===== config.mk =====
export PLATFORM = asap7
export DESIGN_NAME = branch_predictor
export DESIGN_NICKNAME = d
export VERILOG_FILES = /design/src/rtl/branch_predictor.sv
export SDC_FILE = /design/constraint.sdc
export NUM_CORES = 2
export LEC_CHECK = 0
export ABC_AREA = 0
export BUFFER_PORTS_ARGS = -buffer_cell BUFx3_ASAP7_75t_R
export CORE_MARGIN = 1
export CORE_UTILIZATION = 38
export CORNER = BC
export DETAILED_ROUTE_END_ITERATION = 8
export PLACE_DENSITY = 0.55
export SYNTH_ARGS = -nofsm -noshare
export SYNTH_HDL_FRONTEND = slang
export SYNTH_SLANG_ARGS = --single-unit

===== constraint.sdc =====
# times in ps, capacitances in fF
create_clock -name clk -period 340 [get_ports clk]
set_input_delay 17 -clock clk [delete_from_list [all_inputs] [get_ports clk]]
set_output_delay 17 -clock clk [all_outputs]
set_load 1 [all_outputs]

===== src/rtl/branch_predictor.sv =====
// Direct-mapped BTB with per-entry 2-bit saturating direction counters; zero-latency lookup, EX-stage update.
// Optional BP_STATS_EN enables the resolved-branch / misprediction statistics counters.
module branch_predictor #(
  parameter int unsigned XLEN    = 32,
  parameter int unsigned ENTRIES = 64,
  parameter int unsigned TAG_W   = 8
) (
  input  logic            clk,
  input  logic            rst,
  input  logic [XLEN-1:0] lookup_pc,
  output logic            pred_hit,
  output logic            pred_taken,
  output logic [XLEN-1:0] pred_target,
  input  logic            upd_valid,
  input  logic [XLEN-1:0] upd_pc,
  input  logic            upd_taken,
  input  logic            upd_uncond,
  input  logic [XLEN-1:0] upd_target,
  input  logic            upd_mispred,
  input  logic            flush_all,
  output logic [31:0]     stat_branches,
  output logic [31:0]     stat_mispred
);

  localparam int unsigned IDX_W = $clog2(ENTRIES);
  localparam int unsigned TAG_LO = IDX_W + 2;
  localparam int unsigned TAG_HI = IDX_W + TAG_W + 1;

  typedef struct packed {
    logic [TAG_W-1:0] tag;
    logic [XLEN-1:0]  target;
    logic [1:0]       ctr;
  } bp_entry_t;

  function automatic logic [1:0] sat_inc(input logic [1:0] c);
    return (c == 2'b11) ? c : c + 2'd1;
  endfunction

  function automatic logic [1:0] sat_dec(input logic [1:0] c);
    return (c == 2'b00) ? c : c - 2'd1;
  endfunction

  logic [ENTRIES-1:0] valid_q;
  bp_entry_t          entry_q [ENTRIES];

  logic [IDX_W-1:0]   lk_idx;
  logic [TAG_W-1:0]   lk_tag;
  bp_entry_t          lk_entry;
  logic [IDX_W-1:0]   up_idx;
  logic [TAG_W-1:0]   up_tag;
  bp_entry_t          up_entry;
  logic               up_hit;
  logic               wr_en;
  bp_entry_t          wr_entry;

  assign lk_idx   = lookup_pc[IDX_W+1:2];
  assign lk_tag   = lookup_pc[TAG_HI:TAG_LO];
  assign up_idx   = upd_pc[IDX_W+1:2];
  assign up_tag   = upd_pc[TAG_HI:TAG_LO];
  assign lk_entry = entry_q[lk_idx];
  assign up_entry = entry_q[up_idx];
  assign up_hit   = valid_q[up_idx] && (up_entry.tag == up_tag);

  // Lookup reads registered state only, so a same-cycle update is not visible until next cycle.
  assign pred_hit    = valid_q[lk_idx] && (lk_entry.tag == lk_tag);
  assign pred_taken  = pred_hit && lk_entry.ctr[1];
  assign pred_target = pred_hit ? lk_entry.target : '0;

  // Next contents of the entry addressed by the update; reset and flush suppress the write.
  always_comb begin
    wr_en    = 1'b0;
    wr_entry = up_entry;
    if (upd_valid && !rst && !flush_all) begin
      if (up_hit) begin
        wr_en = 1'b1;
        if (upd_uncond) begin
          wr_entry.ctr    = 2'b11;
          wr_entry.target = upd_target;
        end else if (upd_taken) begin
          wr_entry.ctr    = sat_inc(up_entry.ctr);
          wr_entry.target = upd_target;
        end else begin
          wr_entry.ctr    = sat_dec(up_entry.ctr);
        end
      end else if (upd_taken || upd_uncond) begin
        wr_en           = 1'b1;
        wr_entry.tag    = up_tag;
        wr_entry.target = upd_target;
        wr_entry.ctr    = upd_uncond ? 2'b11 : 2'b10;
      end
    end
  end

  always_ff @(posedge clk) begin
    if (rst || flush_all) begin
      valid_q <= '0;
    end else if (wr_en) begin
      valid_q[up_idx] <= 1'b1;
    end
  end

  // Payload storage needs no reset: valid_q gates every read.
  always_ff @(posedge clk) begin
    if (wr_en) begin
      entry_q[up_idx] <= wr_entry;
    end
  end

`ifdef BP_STATS_EN
  // Statistics count every resolved update, including ones dropped by a flush.
  always_ff @(posedge clk) begin
    if (rst) begin
      stat_branches <= '0;
      stat_mispred  <= '0;
    end else if (upd_valid) begin
      stat_branches <= stat_branches + 32'd1;
      if (upd_mispred) begin
        stat_mispred <= stat_mispred + 32'd1;
      end
    end
  end
`else
  assign stat_branches = '0;
  assign stat_mispred  = '0;
`endif

  // PC bits outside index/tag and the stats-only input are intentionally ignored.
  logic unused_ok;
  assign unused_ok = ^{lookup_pc, upd_pc, upd_mispred};

endmodule


==> After elaboration in Yosys (flattened, before gate mapping) <==
Memory sizes are Yosys's and may differ from the RTL's.
Cells that the tools add are included.
{ "word_totals": {"n_memories": 1, "ram_bits": 2688, "output_inout_bits": 98, "regBits": 64, "word_cells": 44} }
{ "memory_table": {"columns": ["memory", "words", "width", "rd", "rd_clocked_by_memory_dff", "wr", "line", "source"], "rows": [
  ["entry_q", 64, 42, 2, 0, 1, "44", "bp_entry_t entry_q [ENTRIES];"]
]} }
{ "classes": {"bitwise": 1, "addsub": 2, "reduce_logical": 11, "n_lt_le_gt_ge": 3, "muxes": 22, "n_eq_ne": 3} }
{ "op_table": {"columns": ["op", "n"], "rows": [
  ["$mux 42", 2],
  ["$mux 34", 2],
  ["$mux 32", 2],
  ["$or 64x64->64", 1],
  ["$eq 8x8->1", 2],
  ["$lt 6x7->1 const B", 2],
  ["$bmux 1 s6", 2],
  ["$mux 1", 9],
  ["$mux 8", 1],
  ["$demux 1 s6", 1],
  ["$ge 6x1->1 const B", 1],
  ["$logic_and 1x1->1", 6],
  ["$mux 2", 3],
  ["$add 2x1->2 const B", 1],
  ["$eq 2x2->1 const B", 1],
  ["$logic_not 1->1", 2],
  ["$logic_not 2->1", 1],
  ["$logic_or 1x1->1", 2],
  ["$sub 2x1->2 const B", 1]
]} }

==> Longest topological paths before layout <==
{ "depth": {"depth_word": 7, "ltp_mapped": 19} }

==> Worst setup path after synthesis <==
Ideal clock, no wire load.
{ "synth_path": {"path_type": "input-to-reg", "start": "in upd_pc[2]", "end": "mem entry_q[38][17] (netlist name)", "arrival_ps": 361.1, "required_time_ps": 324.9, "setup_slack_ps": -36.1, "cell_stages": 17, "path_cell_list": "BUFx6f > BUFx12f > BUFx12f > AND3x1 > BUFx6f > AOI22x1 > AND4x1 > OA222x2 > AND4x1 > XNOR2x2 > OR3x1 > BUFx2 > OA33x2 > BUFx3 > BUFx3 > NAND2x1 > OA21x2"} }
{ "synth_via": {"elab_chain_len": 7, "word_cells_on_any_way": 14, "cone_classes": "eq/ne (1); mux (11); reduce/logical (1); memory (1)"} }
{ "synth_lines": {"columns": ["element", "line", "source"], "rows": [
  ["start, declared", "15", "input logic [XLEN-1:0] upd_pc,"],
  ["$mem_v2 64x42 or $bmux 1 s6 (tied branches)", null, null],
  ["$eq 8x8->1 or $mux 1 (tied branches)", "62", "assign up_hit = valid_q[up_idx] && (up_entry.tag == up_tag);"],
  ["$logic_and 1x1->1", "62", null],
  ["$mux 1", "74", "if (up_hit) begin"],
  ["$mux 1", "73", "if (upd_valid && !rst && !flush_all) begin"],
  ["$mux 1", "104", "if (wr_en) begin"],
  ["$mux 1 (not written as such)", "105", "entry_q[up_idx] <= wr_entry;"],
  ["end, declared", "44", null]
]} }
Parallel ways exist; a longest one is shown, timed or not. The select of a mux whose other input is x is not followed.

==> results.md <==
Layout:
- The finished layout holds 20.5k standard cells, fillers aside.
- The final net count is 19.4k.
- The area growth from synthesis to layout is 15.6%.
- Counting the fill cells in the layout gives 29.4k.
- The repair_antennas step left the layout with diodes totalling 0.
- Of the cells placed in the final design, the portion with a size suffix greater than 1 is 44.2%.

STA:
- The clock arrives with 13.4 ps of skew.
- Static timing analysis puts the maximum clock frequency at 1970 MHz.
- The final-layout worst hold slack is 21.5 ps.
- The remaining max-slew budget at the tightest pin is 1.65%.
- The number of slew-limit violations in the final report is 0.
- The setup slack of the critical path after layout is -167 ps.
- The setup-violating endpoint count in the final report is 2786.
- The final critical-path share of the clock period is 149%.
- For the finished layout, the period the worst path requires is 507 ps.
- Setup repair after global routing could not meet its margin everywhere.
- The final-report hold violation count came to 0.
- At the pin with the least slew margin, the transition time is 315 ps.

Setup path:
- The reg-to-reg endpoint is entry_q[31][37]$_DFFE_PP_.
- The critical path ends at pred_target[5].
- Walking the worst path, the cells encountered are NAND2x1 > OA211x2 > OA21x2 > OR3x1 > AND3x1 > OR3x1 > OA31x2 > XNOR2x2 > AND4x1 > AND5x2 > BUFx6f > BUFx12f > BUFx12f > OA211x2 > BUFx3.
- In this run the worst path has a maximum fanout of 5.
- STA puts the critical path data arrival time at 490 ps.
- The startpoint identified for the worst register-to-register timing path is entry_q[17][36]$_DFFE_PP_.
- STA classifies the critical path startpoint as a register.
- Broken down by cell family, the worst path's largest delay share belongs to simple AND/OR/NAND/NOR gates.
- In this design, the stage delay of the slowest critical-path cell is 43 ps.
- The sum of buffers and inverters on the critical path is 4.
- Counting buffers and inverters, the worst setup path is 15 cells deep.
- The reg-to-reg setup timing slack is -105 ps.
- STA puts the critical path data required time at 323 ps.
- For the worst flop-to-flop path, the logic depth is 16.
- The startpoint of the most critical setup path is entry_q[15][34]$_DFFE_PP_.
- The largest individual stage delay along the critical path comes from the cell DFFHQNx1.
- The category of the critical setup timing path is register to output pin.
- The endpoint class of the critical path is an output pin.

Placement:
- OpenSTA, run right after detailed placement, puts the worst setup slack at -147 ps.
- In this run the tool buffered the top-level ports with 99 buffer cells.
- The wire-length estimate of the detail-placed layout is 75100 um.
- The total placed cells including tap cells is 19.6k.
- The congestion estimate from routability-driven global placement came to 0.672.

Synth:
- The synthesized netlist contains 52 unique library cells.
- The most used flip-flop cell after synthesis is DFFHQNx1.
- In this run, synthesis produced a sequential element count of 2752.
- Of all cell types, the one taking the most synthesized area is DFFHQNx1.
- In the post-synthesis netlist, the cell with the most instances is DFFHQNx1.
- Counting flops with an async set or reset pin after synthesis yields a share of 0%.
- The area share of the largest cell type after synthesis is 35.4%.
- The synthesized netlist cell count is 18.1k.
- Sorting the synthesized cells by area gives the leading types as DFFHQNx1 (35%), OA21x2 (8.7%), AO21x1 (8.2%).
- Of the synthesized area, sequential elements account for 35.4%.
- After synthesis the cells add up to 2270 um2.
- After synthesis, the mean cell area works out to 0.126 um2.
- Sorting the synthesized cells by how often they occur yields DFFHQNx1 (2752), AO21x1 (2121), OA21x2 (1943), NAND2x1 (1757), BUFx2 (1706).
- The count of synthesis-stage warnings from yosys is 1.

Floorplan:
- The die is 79.3 um tall.
- The number of core rows is 285.
- The number of top-level design ports is 201.
- The placeable core region is 5940 um2.
- The die width is 79.3 um.
- The initial core utilization is 38.2%.
- The die outline area is 6280 um2.

Routing:
- The first-pass iteration count of the detailed router is 6.
- The wire length per cell is 5.29 um.
- The detail route stage leaves a number of antenna-violating nets equal to 0.
- The number of remaining DRC errors is 0.
- Dividing the detail-routed via count by the number of cells gives 10.3.
- The vias after detailed routing is 211k.
- For this block, the initial DRC count from the detailed router was 5572.
- The routed wire length is 108000 um.

Min path:
- In this run the worst hold path is classified as input port to register.
- The hold path startpoint is upd_target[1].

Global routing:
- Entering global routing, the biggest net connects 115 pins.
- The via count of the first global-routing pass is 163k.
- The first global-routing pass estimated 138000 um of wire.
- Global routing used 19.3% of the available tracks.
- The leftover overflow at the end of global routing is 0.

Power and ir drop:
- Across the VDD grid, the largest voltage drop is 0.00765 V.
- The leakage power total is 2100 nW.
- The power per standard cell area is 12700 nW/um2.

CTS:
- The later pin in the worst-skew pair is clocked with a latency of 112 ps.
- The CTS root buffer is BUFx16f.
- The longest clock path from root to sink contains 4 buffers.
- The number of sinks driven by the clock tree is 2752.
- The CTS tree is done.
- Counting the buffers created by CTS gives 160.
- In this run the number of H-tree levels came out at 4.
- After clock tree synthesis, the clock-pin slew on the worst setup and hold paths is 16 ps.

Flow run:
- The max-cap check violation count is 0.

Run status:
- The final reports fail on negative setup slack.
- The run finished, with violations left.
[routing by layer]
layer / vias up / global-route usage, % / wire, um
M4: 2410 / 11.5 / 21200
M6: 40 / 0.255 / 276
M1: 66700 / - / -
M7: - / 0.208 / 159
M3: 23600 / 36.3 / 47600
M5: 148 / 4.89 / 4480
M2: 118000 / 42.3 / 34500
[what timing repair did]
item                                    4_1_cts  5_1_grt
setup buffers                               100      123
hold buffers                                248        0
endpoints found under the setup margin     2785     2786
gates resized for setup                     337      316
cloned                                       45       39
pin swaps                                   177      122
hold endpoints to repair                   2737        0
[worst register-to-register path, stage by stage (launching register included)]
cell and delay [ps]:
DFFHQNx1 40, BUFx3 15, NAND2x1 6, OA211x2 27, AO21x2 23, BUFx3 18
OAI21x1 17, AND4x1 31, AO21x1 17, AOI221x1 20, AND3x4 30, AO21x2 24
BUFx6f 16, BUFx3 23, BUFx24 26, AO21x1 93, OA21x2 13
[logic make-up (layout without fill, tap and decap cells)]
group | Yosys count | count (layout) | share of synthesized area, %
compound gates | 7657 | 7657 | 37.3
simple gates | 4620 | 4620 | 18.2
buf+inv | 3008 | 4345 | 9.01
flops | 2752 | 2752 | 35.4
xor+xnor | 13 | 13 | 0.0932
fa+ha+maj | 1 | 1 | 0.00579
other cells | 1 | 64 | 0.00193
[flip-flops by register name, summed over array words and instances (netlist names)]
register  flops
valid_q      64
entry_q    2688
[worst min-delay path by stage]
stage,end,slack (ps),depth (start not counted)
after floorplan,entry_q[51][0]$_DFFE_PP_,34,1
after global placement,entry_q[15][0]$_DFFE_PP_,35,1
after detailed placement,entry_q[15][0]$_DFFE_PP_,36,1
after CTS,valid_q[4]$_SDFFE_PP0P_,0.09,9
after global routing,entry_q[62][19]$_DFFE_PP_,18,10
final,entry_q[21][3]$_DFFE_PP_,22,9
[layout make-up]
type / count / area (um2) / share of cell area [%]
Multi-Input combinational cell: 12300 / 1290 / 49.0
Sequential cell: 2752 / 802 / 30.6
Timing Repair Buffer: 3189 / 374 / 14.3
Clock buffer: 244 / 83.7 / 3.19
Inverter: 873 / 38.6 / 1.47
Tap cell: 1000 / 29.2 / 1.11
Clock inverter: 39 / 5.50 / 0.210
Tie cell: 64 / 2.80 / 0.107
[where the power goes]
| group | switching [W] | internal [W] |
|---|---|---|
| Combinational | 0.00355 | 0.00328 |
| Clock | 0.00503 | 0.00739 |
| Sequential | 0.000699 | 0.0133 |
[through the flow]
stage                     cell area, um2  setup TNS (ps)  power [W]  util (%)
after floorplan                     2300          -43430     0.0191         -
after global placement              2450         -308012     0.0208      41.2
after detailed placement            2450         -306055     0.0208      41.2
after CTS                           2590         -165970     0.0329      43.6
after global routing                2620         -212801     0.0336      44.1
final                               2620         -210271     0.0332      44.1
[placed cells by master, fill, tap and decap left out, types with 27 or more instances in the layout]
| cell | netlist | routed |
|---|---|---|
| OA222x2 | 54 | 54 |
| AO21x1 | 2121 | 2116 |
| OA21x2 | 1943 | 1943 |
| INVx3 | 2 | 29 |
| AND3x1 | 878 | 865 |
| AND5x1 | 47 | 46 |
| AOI22x1 | 80 | 80 |
| BUFx3 | 343 | 1654 |
| BUFx12f | 6 | 196 |
| OAI22x1 | 287 | 287 |
| DFFHQNx1 | 2752 | 2752 |
| OR4x1 | 103 | 103 |
| NAND2x2 | 24 | 396 |
| OA211x2 | 891 | 891 |
| OR3x1 | 582 | 539 |
| AND4x1 | 170 | 168 |
| AO221x1 | 27 | 27 |
| TIELOx1 | 1 | 64 |
| AO32x1 | 83 | 83 |
| OA33x2 | 272 | 272 |
| OAI21x1 | 451 | 451 |
| BUFx4f | 51 | 41 |
| BUFx6f | 28 | 1032 |
| INVx1 | 870 | 857 |
| NOR2x1 | 131 | 122 |
| BUFx2 | 1706 | 275 |
| NAND2x1 | 1757 | 1385 |
| AOI21x1 | 853 | 853 |
| OR2x2 | 105 | 100 |
| BUFx24 | 0 | 159 |
| OR3x2 | 1 | 38 |
| OA22x2 | 537 | 537 |
| AND2x2 | 779 | 779 |
Note: power is estimated with default switching activity, not from simulation.
